<file path="src/rtl/alu_seq_pkg.sv">
// Shared opcodes, IR field positions, FSM states and instruction classes for alu_sequencer.
// ALU_SEQ_MULDIV_EN adds the EX6 state used by the MUL/DIV sequence.
package alu_seq_pkg;

  localparam logic [4:0] OP_ADD  = 5'b00011;
  localparam logic [4:0] OP_SUB  = 5'b00100;
  localparam logic [4:0] OP_AND  = 5'b00101;
  localparam logic [4:0] OP_OR   = 5'b00110;
  localparam logic [4:0] OP_SHR  = 5'b00111;
  localparam logic [4:0] OP_SHL  = 5'b01000;
  localparam logic [4:0] OP_ROR  = 5'b01001;
  localparam logic [4:0] OP_ROL  = 5'b01010;
  localparam logic [4:0] OP_MUL  = 5'b01111;
  localparam logic [4:0] OP_DIV  = 5'b10000;
  localparam logic [4:0] OP_NEG  = 5'b10001;
  localparam logic [4:0] OP_NOT  = 5'b10010;
  localparam logic [4:0] OP_NOP  = 5'b11010;
  localparam logic [4:0] OP_HALT = 5'b11011;

  localparam int IR_OP_MSB = 31;
  localparam int IR_OP_LSB = 27;
  localparam int IR_RA_MSB = 26;
  localparam int IR_RA_LSB = 23;
  localparam int IR_RB_MSB = 22;
  localparam int IR_RB_LSB = 19;
  localparam int IR_RC_MSB = 18;
  localparam int IR_RC_LSB = 15;

  typedef enum logic [3:0] {
    S_IDLE,
    S_FETCH0,
    S_FETCH1,
    S_FETCH2,
    S_EX3,
    S_EX4,
    S_EX5,
`ifdef ALU_SEQ_MULDIV_EN
    S_EX6,
`endif
    S_HALT
  } state_t;

  typedef enum logic [2:0] {
    CLS_NOP,
    CLS_HALT,
    CLS_ILLEGAL,
    CLS_THREE,
    CLS_UNARY,
    CLS_MULDIV
  } instrClass_t;

endpackage

</file>
<file path="src/rtl/alu_seq_if.sv">
// DataPath control bundle: strobes, register selects and ALU opcode out, IR contents back in.
interface alu_seq_if #(
  parameter int N_REGS = 16
);
  logic              PCout;
  logic              IncPC;
  logic              MARin;
  logic              Zin;
  logic              PCin;
  logic              Read;
  logic              MDRin;
  logic              MDRout;
  logic              IRin;
  logic              Yin;
  logic              Zlo_out;
  logic              Zhi_out;
  logic              HIin;
  logic              LOin;
  logic [N_REGS-1:0] Rin;
  logic [N_REGS-1:0] Rout;
  logic [4:0]        opcode;
  logic [31:0]       IR_VALUE;

  modport master (
    output PCout, IncPC, MARin, Zin, PCin, Read, MDRin, MDRout, IRin, Yin,
           Zlo_out, Zhi_out, HIin, LOin, Rin, Rout, opcode,
    input  IR_VALUE
  );

  modport slave (
    input  PCout, IncPC, MARin, Zin, PCin, Read, MDRin, MDRout, IRin, Yin,
           Zlo_out, Zhi_out, HIin, LOin, Rin, Rout, opcode,
    output IR_VALUE
  );
endinterface

</file>
<file path="src/rtl/alu_seq_decode.sv">
// Combinational IR decode: instruction class, opcode field and one-hot register selects.
// MUL/DIV decode as illegal unless ALU_SEQ_MULDIV_EN is defined.
module alu_seq_decode
  import alu_seq_pkg::*;
#(
  parameter int N_REGS = 16
) (
  input  logic [31:0]       i_ir,
  output instrClass_t       o_class,
  output logic [4:0]        o_opcode,
  output logic [N_REGS-1:0] o_raSel,
  output logic [N_REGS-1:0] o_rbSel,
  output logic [N_REGS-1:0] o_rcSel
);

  logic [3:0] w_ra;
  logic [3:0] w_rb;
  logic [3:0] w_rc;

  // Indices at or beyond N_REGS select no register at all.
  function automatic logic [N_REGS-1:0] oneHot(input logic [3:0] idx);
    logic [N_REGS-1:0] sel;
    sel = '0;
    for (int i = 0; i < N_REGS; i++) begin
      if (int'(idx) == i) begin
        sel[i] = 1'b1;
      end
    end
    return sel;
  endfunction

  assign o_opcode = i_ir[IR_OP_MSB:IR_OP_LSB];
  assign w_ra     = i_ir[IR_RA_MSB:IR_RA_LSB];
  assign w_rb     = i_ir[IR_RB_MSB:IR_RB_LSB];
  assign w_rc     = i_ir[IR_RC_MSB:IR_RC_LSB];

  assign o_raSel = oneHot(w_ra);
  assign o_rbSel = oneHot(w_rb);
  assign o_rcSel = oneHot(w_rc);

  always_comb begin
    o_class = CLS_ILLEGAL;
    case (o_opcode)
      OP_ADD, OP_SUB, OP_AND, OP_OR,
      OP_SHR, OP_SHL, OP_ROR, OP_ROL: o_class = CLS_THREE;
      OP_NEG, OP_NOT:                 o_class = CLS_UNARY;
`ifdef ALU_SEQ_MULDIV_EN
      OP_MUL, OP_DIV:                 o_class = CLS_MULDIV;
`endif
      OP_NOP:                         o_class = CLS_NOP;
      OP_HALT:                        o_class = CLS_HALT;
      default:                        o_class = CLS_ILLEGAL;
    endcase
  end

endmodule

</file>
<file path="src/rtl/alu_sequencer.sv">
// Hardwired fetch/execute control unit driving the DataPath strobes one T-state per clock.
// Define ALU_SEQ_MULDIV_EN to compile in the MUL/DIV sequence (EX5/EX6 with LOin/HIin).
module alu_sequencer
  import alu_seq_pkg::*;
#(
  parameter int N_REGS = 16
) (
  input  logic      clock,
  input  logic      clear,
  input  logic      run,
  input  logic      mem_ready,
  alu_seq_if.master dp,
  output logic      halted,
  output logic      illegal
);

  state_t            r_state;
  state_t            w_nextState;
  state_t            w_endState;
  logic              r_prevFetch1;
  instrClass_t       w_class;
  logic [4:0]        w_opcode;
  logic [N_REGS-1:0] w_raSel;
  logic [N_REGS-1:0] w_rbSel;
  logic [N_REGS-1:0] w_rcSel;

  alu_seq_decode #(.N_REGS(N_REGS)) u_decode (
    .i_ir     (dp.IR_VALUE),
    .o_class  (w_class),
    .o_opcode (w_opcode),
    .o_raSel  (w_raSel),
    .o_rbSel  (w_rbSel),
    .o_rcSel  (w_rcSel)
  );

  // r_prevFetch1 marks FETCH1 wait cycles so PCin fires only on entry.
  always_ff @(posedge clock) begin
    if (clear) begin
      r_state      <= S_IDLE;
      r_prevFetch1 <= 1'b0;
    end else begin
      r_state      <= w_nextState;
      r_prevFetch1 <= (r_state == S_FETCH1);
    end
  end

  assign w_endState = run ? S_FETCH0 : S_IDLE;

  always_comb begin
    w_nextState = r_state;
    case (r_state)
      S_IDLE:   if (run) w_nextState = S_FETCH0;
      S_FETCH0: w_nextState = S_FETCH1;
      S_FETCH1: if (mem_ready) w_nextState = S_FETCH2;
      S_FETCH2: w_nextState = S_EX3;
      S_EX3: begin
        case (w_class)
          CLS_THREE, CLS_UNARY, CLS_MULDIV: w_nextState = S_EX4;
          CLS_HALT:                         w_nextState = S_HALT;
          default:                          w_nextState = w_endState;
        endcase
      end
      S_EX4:    w_nextState = (w_class == CLS_UNARY) ? w_endState : S_EX5;
`ifdef ALU_SEQ_MULDIV_EN
      S_EX5:    w_nextState = (w_class == CLS_MULDIV) ? S_EX6 : w_endState;
      S_EX6:    w_nextState = w_endState;
`else
      S_EX5:    w_nextState = w_endState;
`endif
      S_HALT:   w_nextState = S_HALT;
      default:  w_nextState = S_IDLE;
    endcase
  end

  // Outputs are decoded from the state registers and the stable IR contents.
  always_comb begin
    dp.PCout   = 1'b0;
    dp.IncPC   = 1'b0;
    dp.MARin   = 1'b0;
    dp.Zin     = 1'b0;
    dp.PCin    = 1'b0;
    dp.Read    = 1'b0;
    dp.MDRin   = 1'b0;
    dp.MDRout  = 1'b0;
    dp.IRin    = 1'b0;
    dp.Yin     = 1'b0;
    dp.Zlo_out = 1'b0;
    dp.Zhi_out = 1'b0;
    dp.HIin    = 1'b0;
    dp.LOin    = 1'b0;
    dp.Rin     = '0;
    dp.Rout    = '0;
    dp.opcode  = 5'd0;
    halted     = 1'b0;
    illegal    = 1'b0;
    case (r_state)
      S_FETCH0: begin
        dp.PCout = 1'b1;
        dp.IncPC = 1'b1;
        dp.MARin = 1'b1;
        dp.Zin   = 1'b1;
      end
      S_FETCH1: begin
        dp.Zlo_out = 1'b1;
        dp.PCin    = ~r_prevFetch1;
        dp.Read    = 1'b1;
        dp.MDRin   = 1'b1;
      end
      S_FETCH2: begin
        dp.MDRout = 1'b1;
        dp.IRin   = 1'b1;
      end
      S_EX3: begin
        case (w_class)
          CLS_THREE: begin
            dp.Rout = w_rbSel;
            dp.Yin  = 1'b1;
          end
          CLS_UNARY: begin
            dp.Rout   = w_rbSel;
            dp.opcode = w_opcode;
            dp.Zin    = 1'b1;
          end
`ifdef ALU_SEQ_MULDIV_EN
          CLS_MULDIV: begin
            dp.Rout = w_raSel;
            dp.Yin  = 1'b1;
          end
`endif
          CLS_ILLEGAL: illegal = 1'b1;
          default: ;
        endcase
      end
      S_EX4: begin
        case (w_class)
          CLS_THREE: begin
            dp.Rout   = w_rcSel;
            dp.opcode = w_opcode;
            dp.Zin    = 1'b1;
          end
          CLS_UNARY: begin
            dp.Zlo_out = 1'b1;
            dp.Rin     = w_raSel;
          end
`ifdef ALU_SEQ_MULDIV_EN
          CLS_MULDIV: begin
            dp.Rout   = w_rbSel;
            dp.opcode = w_opcode;
            dp.Zin    = 1'b1;
          end
`endif
          default: ;
        endcase
      end
      S_EX5: begin
        case (w_class)
          CLS_THREE: begin
            dp.Zlo_out = 1'b1;
            dp.Rin     = w_raSel;
          end
`ifdef ALU_SEQ_MULDIV_EN
          CLS_MULDIV: begin
            dp.Zlo_out = 1'b1;
            dp.LOin    = 1'b1;
          end
`endif
          default: ;
        endcase
      end
`ifdef ALU_SEQ_MULDIV_EN
      S_EX6: begin
        dp.Zhi_out = 1'b1;
        dp.HIin    = 1'b1;
      end
`endif
      S_HALT:  halted = 1'b1;
      default: ;
    endcase
  end

endmodule
</file>
<file path="src/flat_wrapper.sv">
// flat-port wrapper written by rule: the top's interface ports become plain ports
module alu_sequencer_flat import alu_seq_pkg::*;
#(
  parameter int N_REGS = 16
)
  (clock, clear, run, mem_ready, halted, illegal, dp_PCout, dp_IncPC, dp_MARin, dp_Zin, dp_PCin, dp_Read, dp_MDRin, dp_MDRout, dp_IRin, dp_Yin, dp_Zlo_out, dp_Zhi_out, dp_HIin, dp_LOin, dp_Rin, dp_Rout, dp_opcode, dp_IR_VALUE);
  alu_seq_if #(.N_REGS(N_REGS)) dp_i ();
  input  logic clock;
  input  logic clear;
  input  logic run;
  input  logic mem_ready;
  output logic halted;
  output logic illegal;
  output wire logic [$bits(dp_i.PCout)-1:0] dp_PCout;
  output wire logic [$bits(dp_i.IncPC)-1:0] dp_IncPC;
  output wire logic [$bits(dp_i.MARin)-1:0] dp_MARin;
  output wire logic [$bits(dp_i.Zin)-1:0] dp_Zin;
  output wire logic [$bits(dp_i.PCin)-1:0] dp_PCin;
  output wire logic [$bits(dp_i.Read)-1:0] dp_Read;
  output wire logic [$bits(dp_i.MDRin)-1:0] dp_MDRin;
  output wire logic [$bits(dp_i.MDRout)-1:0] dp_MDRout;
  output wire logic [$bits(dp_i.IRin)-1:0] dp_IRin;
  output wire logic [$bits(dp_i.Yin)-1:0] dp_Yin;
  output wire logic [$bits(dp_i.Zlo_out)-1:0] dp_Zlo_out;
  output wire logic [$bits(dp_i.Zhi_out)-1:0] dp_Zhi_out;
  output wire logic [$bits(dp_i.HIin)-1:0] dp_HIin;
  output wire logic [$bits(dp_i.LOin)-1:0] dp_LOin;
  output wire logic [$bits(dp_i.Rin)-1:0] dp_Rin;
  output wire logic [$bits(dp_i.Rout)-1:0] dp_Rout;
  output wire logic [$bits(dp_i.opcode)-1:0] dp_opcode;
  input wire logic [$bits(dp_i.IR_VALUE)-1:0] dp_IR_VALUE;
  assign dp_PCout = dp_i.PCout;
  assign dp_IncPC = dp_i.IncPC;
  assign dp_MARin = dp_i.MARin;
  assign dp_Zin = dp_i.Zin;
  assign dp_PCin = dp_i.PCin;
  assign dp_Read = dp_i.Read;
  assign dp_MDRin = dp_i.MDRin;
  assign dp_MDRout = dp_i.MDRout;
  assign dp_IRin = dp_i.IRin;
  assign dp_Yin = dp_i.Yin;
  assign dp_Zlo_out = dp_i.Zlo_out;
  assign dp_Zhi_out = dp_i.Zhi_out;
  assign dp_HIin = dp_i.HIin;
  assign dp_LOin = dp_i.LOin;
  assign dp_Rin = dp_i.Rin;
  assign dp_Rout = dp_i.Rout;
  assign dp_opcode = dp_i.opcode;
  assign dp_i.IR_VALUE = dp_IR_VALUE;
  alu_sequencer #(.N_REGS(N_REGS)) u_core (.clock(clock), .clear(clear), .run(run), .mem_ready(mem_ready), .dp(dp_i), .halted(halted), .illegal(illegal));
endmodule
</file>
<file path="config.mk">
export PLATFORM = ihp-sg13g2
export DESIGN_NAME = alu_sequencer_flat
export DESIGN_NICKNAME = d
export VERILOG_FILES = /design/src/rtl/alu_seq_pkg.sv /design/src/rtl/alu_seq_if.sv /design/src/rtl/alu_seq_decode.sv /design/src/rtl/alu_sequencer.sv /design/src/flat_wrapper.sv
export SDC_FILE = /design/constraint.sdc
export NUM_CORES = 1
export LEC_CHECK = 0
export BUFFER_PORTS_ARGS = -buffer_cell sg13g2_buf_2
export CELL_PAD_IN_SITES_DETAIL_PLACEMENT = 1
export CELL_PAD_IN_SITES_GLOBAL_PLACEMENT = 1
export CORE_UTILIZATION = 31
export DETAILED_ROUTE_END_ITERATION = 8
export PLACE_DENSITY_LB_ADDON = 0.25
export SYNTH_ARGS = -nofsm -noshare
export SYNTH_HDL_FRONTEND = slang
export SYNTH_SLANG_ARGS = --single-unit
</file>
<file path="constraint.sdc">
create_clock -name clock -period 3.1 [get_ports clock]
set_input_delay 0.465 -clock clock [delete_from_list [all_inputs] [get_ports clock]]
set_output_delay 0.465 -clock clock [all_outputs]
set_load 0.05 [all_outputs]
</file>
# Yosys cells after proc, flatten, opt, wreduce, memory -nomap -nowiden
# Memory sizes are Yosys's and may differ from the RTL's.
# Index checks and enable logic that the tools add are counted.
[op_classes]
add_sub_neg = 0
multipliers = 0
n_div = 0
magnitude_cmp = 0
eq_ne = 59
shift = 0
n_mux = 75
n_bitwise = 1
n_reduce_logical = 7
[op_table]
columns = ["op", "count"]
rows = [
  ["$eq A4 B4 Y1 const B", 24],
  ["$eq A4 B3 Y1 const B", 16],
  ["$mux W16", 4],
  ["$pmux W16 S2", 2],
  ["$mux W1", 59],
  ["$eq A4 B2 Y1 const B", 8],
  ["$pmux W4 S8", 1],
  ["$eq A4 B1 Y1 const B", 4],
  ["$logic_not A4 Y1", 4],
  ["$mux W4", 3],
  ["$mux W5", 2],
  ["$pmux W5 S2", 1],
  ["$pmux W4 S2", 1],
  ["$eq A3 B2 Y1 const B", 2],
  ["$eq A3 B3 Y1 const B", 2],
  ["$pmux W1 S3", 2],
  ["$ne A2 B2 Y1 const B", 2],
  ["$eq A3 B1 Y1 const B", 1],
  ["$reduce_or A3 Y1", 1],
  ["$reduce_and A2 Y1", 1],
  ["$reduce_or A2 Y1", 1],
  ["$not A1 Y1", 1],
]
[totals]
register_bits = 5
latch_bits = 0
ramBits = 0
romBits = 96
input_bits = 36
mem_count = 1
[memory_table]
columns = ["name", "depth", "width", "read_ports", "rd_clocked_by_memory_dff", "wr", "line", "text"]
rows = [
  ["(name not given)", 32, 3, 1, 0, 0, "alu_seq_decode.sv:43", "case (o_opcode)"],
]

# Logic depth before layout (Yosys ltp)
# An unclocked memory read counts as a cell.
[depth]
word_depth = 5
mapped_depth = 7
depth_no_buf = 5

# Cells and area by module
# A second synthesis with hierarchy kept.
[unflattened]
hier_cells = 224
hier_area_um2 = 2206.3
[by_module_without_submodules]
columns = ["mod", "instances", "cells_each", "area_each_um2", "seq_area_each_um2"]
rows = [
  ["alu_sequencer", 1, 141, 1427.9, 196.0],
  ["alu_seq_decode", 1, 83, 778.4, 0.0],
]

# Least setup slack after synthesis
# OpenSTA, ideal clock, no wires.
[synth_path]
kind = "input -> output"
startpoint = "input port dp_IR_VALUE[28]"
endpoint = "output port dp_Rout[14]"
t_arrival_ns = 1.563
required_ns = 2.635
path_slack_ns = 1.072
stages = 6
path_buffers = 1
path_cell_list = "buf_8 -> xor2_1 -> nand3_1 -> o21ai_1 -> nand4_1 -> o21ai_1"
[synth_via]
elab_chain_cells = 5
[synth_rtl]
columns = ["element", "line", "text"]
rows = [
  ["start, declared", "flat_wrapper.sv:31", "input wire logic [$bits(dp_i.IR_VALUE)-1:0] dp_IR_VALUE;"],
  ["$mem_v2 Z32 W3 (*)", "--", ""],
  ["$eq A3 B2 Y1 / $eq A3 B3 Y1 (equally long branches)", "alu_sequencer.sv:114, alu_sequencer.sv:135", ""],
  ["$reduce_or A2 Y1 (no line)", "--", ""],
  ["$mux W16", "alu_sequencer.sv:114", "case (w_class)"],
  ["$pmux W16 S2 (*)", "alu_sequencer.sv:96", "case (r_state)"],
  ["end, declared", "flat_wrapper.sv:29", "output wire logic [$bits(dp_i.Rout)-1:0] dp_Rout;"],
]
# Every way passes the cells marked *; elsewhere a longest branch is shown, timed or not.

# Worst setup path after layout
[layout_path]
startpoint = "input port dp_IR_VALUE[28]"
endpoint = "output port dp_Rout[13]"
# The elaborated chain is that of the path after synthesis.

==> results.txt <==
The initial antenna violation count came out at 0. The number of levels the H-tree was split into is 1. Clock-pin slew was measured on the worst setup and hold paths at 0.03 ns. In this run the cell area measured after placement is 2480 um^2. For the number of max-slew violations in the final report, the log shows 0. For the number of global-route vias before repair, the log shows 1583.

The worst setup path is captured at a primary output. The tools report the total number of yosys warnings as 1. The min-delay analysis places its worst path in the category reg -> reg. Ranked by total cell area, the synthesized netlist is headed by o21ai_1 11%, dfrbpq_1 10%, nand4_1 9.8%.

Walking the worst path, the cells encountered are buf_2, buf_1, xor2_1, nand3_1, o21ai_1, nand4_1, o21ai_1, buf_2. The tap cell instance count is 0. The number of clock sinks was 4; the sequential area share after synthesis was 0.103.

After the flow finishes, the layout carries non-filler instances totaling 254. The tools report the final wirelength as 6220 um. The remaining number of nets flagged by the antenna check after routing was 0. For this run, the slowest stage of the critical path takes 0.29 ns.

Wire segments on Metal3 add up to 2710 um in the final route. Placed wire-length estimate: 5320 um. The transition time of the tightest slew-check pin came out at 0.406 ns. The critical path capture point is dp_Rout[13]. Dividing the detail-routed wire length by the instance count gives 24.5 um. Dividing the synthesized area by the synthesized cell count gives 10.4 um^2.

The die extent in y was 113 um; the total die area was 12800 um^2. The tool flagged a number of max-cap violations equal to 0. TritonCTS built the clock tree. OpenSTA, run right after detailed placement, puts the worst setup slack at 0.846 ns.

VDD sags by at most 0.000492 V. For the worst-skew pair, the clock arrives at the later sink with an insertion delay of 0.16 ns. After layout, the minimum clock period comes to 2.27 ns. Critical path required time: 2.63 ns. The final setup slack of the worst path came out at 0.831 ns. The hold buffer count at cts is 0. The tools report the multi-input logic area as 1460 um^2. STA classifies the critical path startpoint as an input port. In this run the critical register-to-register path is launched from u_core.r_state[2].

After filler insertion, the fill cell instance count of the layout stands at 509. The fraction of final layout cells sized beyond drive strength 1 works out to 0.303. The logs give 0.0673 for the total routing usage reported by global routing and 1427 for the vias after detailed routing. Entering global routing, the biggest net connects 9 pins.

The max-fanout violation count is 0. After global routing the overflow that remains totals 0. The cell count of the worst reg-to-reg path came out at 7. In this run the worst setup path begins at dp_IR_VALUE[28].

The worst register-to-register path ends at u_core.r_state[0]. Once placement completed, the tool counted placed cells totaling 251. The logs give 0.838 for the headroom to the max-slew limit and 0 for the count of final hold-check violations. Post-synthesis cell count: 183.

The most used flip-flop cell after synthesis is dfrbpq_1. The number of rows created at floorplan is 20. The final period utilization is 0.732. For the final database, setup skew stands at 0.000113 ns.

The root buffer cell is buf_4. The worst-case register-to-register setup slack is 2.03 ns. In the final timing run, aggregate negative setup slack is 0 ns. The sequential cell area is 196 um^2. Timing would allow up to 441 MHz. The width of the die was 113 um; the detailed-routed wire length on Metal4 was 29 um.

After detailed routing, the wire length on Metal2 is 3480 um. The number of buffers added for setup after CTS is 0. The first global-routing pass estimated 9840 um of wire. For the clock buffer count from CTS, the log shows 3. Pin placement for this block handled 89 I/O pins. For the utilization of the core after routing, the log shows 0.429.

Power spread over the standard cell area amounts to 98.6 nW/um^2. The uppermost metal layer occupied by signal nets is Metal4. Gates resized during post-CTS repair numbered 0. At the worst endpoint, the arrival time is 1.80 ns. In the routed layout, each cell is associated on average with a via count of 5.62. The static leakage was 191 nW. Leaving out fill and tap cells, the most frequent cell in the layout is buf_2. Summing all non-filler instances in the final layout gives an area of 2520 um^2.

The pre-antenna-repair detailed-routing pass consisted of 4 iterations. Input and output buffers added on the ports amount to 70. Leaving out fill and tap cells, the most frequent cells in the layout are 70 x buf_2, 24 x o21ai_1, 18 x nor2_1, 17 x nand4_1, 14 x nor3_1.

Setup violations remaining at the end of the flow were counted as 0. The net count of the finished layout is 292. The core region area is 5880 um^2. The area share of the largest cell type after synthesis was 0.115.

Setup repair after global routing left no endpoint under its margin. Top cell type by total area after synthesis: o21ai_1. After synthesis the netlist holds a flip-flop and latch count of 4. The cell type of the slowest stage on the worst timing path is nand4_1. The final estimated routing congestion in global placement is 0.524. Summing every instance area after synthesis gives 1900 um^2. The tools report the unique cell type count in the Yosys netlist as 30. Along the worst path, the maximum fanout reaches 6. In the routed design, unresolved DRC markers number 0. In this run, the number of DRC markers left after iteration 0 of detailed routing was 92. The tools report the starting utilization of the core area as 0.323. By startpoint and endpoint, the worst setup path is classified as in -> out. Hold is met by 0.312 ns. Counting along the longest clock path gives a buffer depth of 2. The number of antenna diodes in the final layout is 0. The relative area change from synthesis to final layout is 33.0%. The flow ran to the end, and the final reports show no timing, DRC or antenna violations. Power comes to 0.249 mW.
## layer usage
metal | track usage | vias to the layer above
Metal5 | 0 | -
Metal4 | 0 | 0
Metal3 | 0.104 | 6
Metal2 | 0.174 | 639
Metal1 | - | 782
## logic make-up after synthesis
group,Yosys count,synth area share
multiplexers,1,0.00956
AND/OR/NAND/NOR,110,0.557
XOR/XNOR,4,0.0306
other,2,0.00765
buffers and inverters,28,0.118
AO/OA/AOI/OAI,34,0.174
flip-flops,4,0.103
## worst min path at each step
stage / from / endpoint / slack (ns) / depth (start not counted)
finish: u_core.r_state[2] / u_core.r_prevFetch1 / 0.31 / 1
global route: u_core.r_state[2] / u_core.r_prevFetch1 / 0.34 / 1
CTS: u_core.r_state[2] / u_core.r_prevFetch1 / 0.31 / 1
detailed placement: u_core.r_state[2] / u_core.r_prevFetch1 / 0.31 / 1
global placement: u_core.r_state[2] / u_core.r_prevFetch1 / 0.31 / 1
floorplan: u_core.r_state[1] / u_core.r_prevFetch1 / 0.33 / 2
## cell usage after synthesis, drive strengths merged (8+ instances only)
| library cell | instances |
|---|---|
| inv | 11 |
| nand2b | 8 |
| and2 | 8 |
| nor2b | 8 |
| and4 | 9 |
| nand4 | 17 |
| nor2 | 18 |
| buf | 17 |
| nor3 | 14 |
| o21ai | 24 |
| nand3 | 8 |
## registers in the layout, indices dropped and copies added, names as in the netlist
| signal | count |
|---|---|
| u_core.r_prevFetch1 | 1 |
| u_core.r_state | 3 |
## worst max-delay path: cells and delay by family
kind                      cells  cell delay (ns)
and+or+nand+nor               2             0.45
buffers and inverters         3             0.38
AOI/OAI and AO/OA             2             0.33
xor gates and xnor gates      1             0.18
## where the power goes
group	switching (mW)	internal [mW]
clock network	0.0146	0.0351
registers	0.00349	0.0764
logic	0.0821	0.0369
total	0.100	0.148
## final cells by class
type	instances	area share
Tie cell	7	0.0201
Clock buffer	3	0.0173
Multi-Input combinational cell	149	0.580
Timing Repair Buffer	80	0.280
Sequential cell	4	0.0776
Inverter	11	0.0244
No activity file was read; power rests on OpenSTA's default activity.
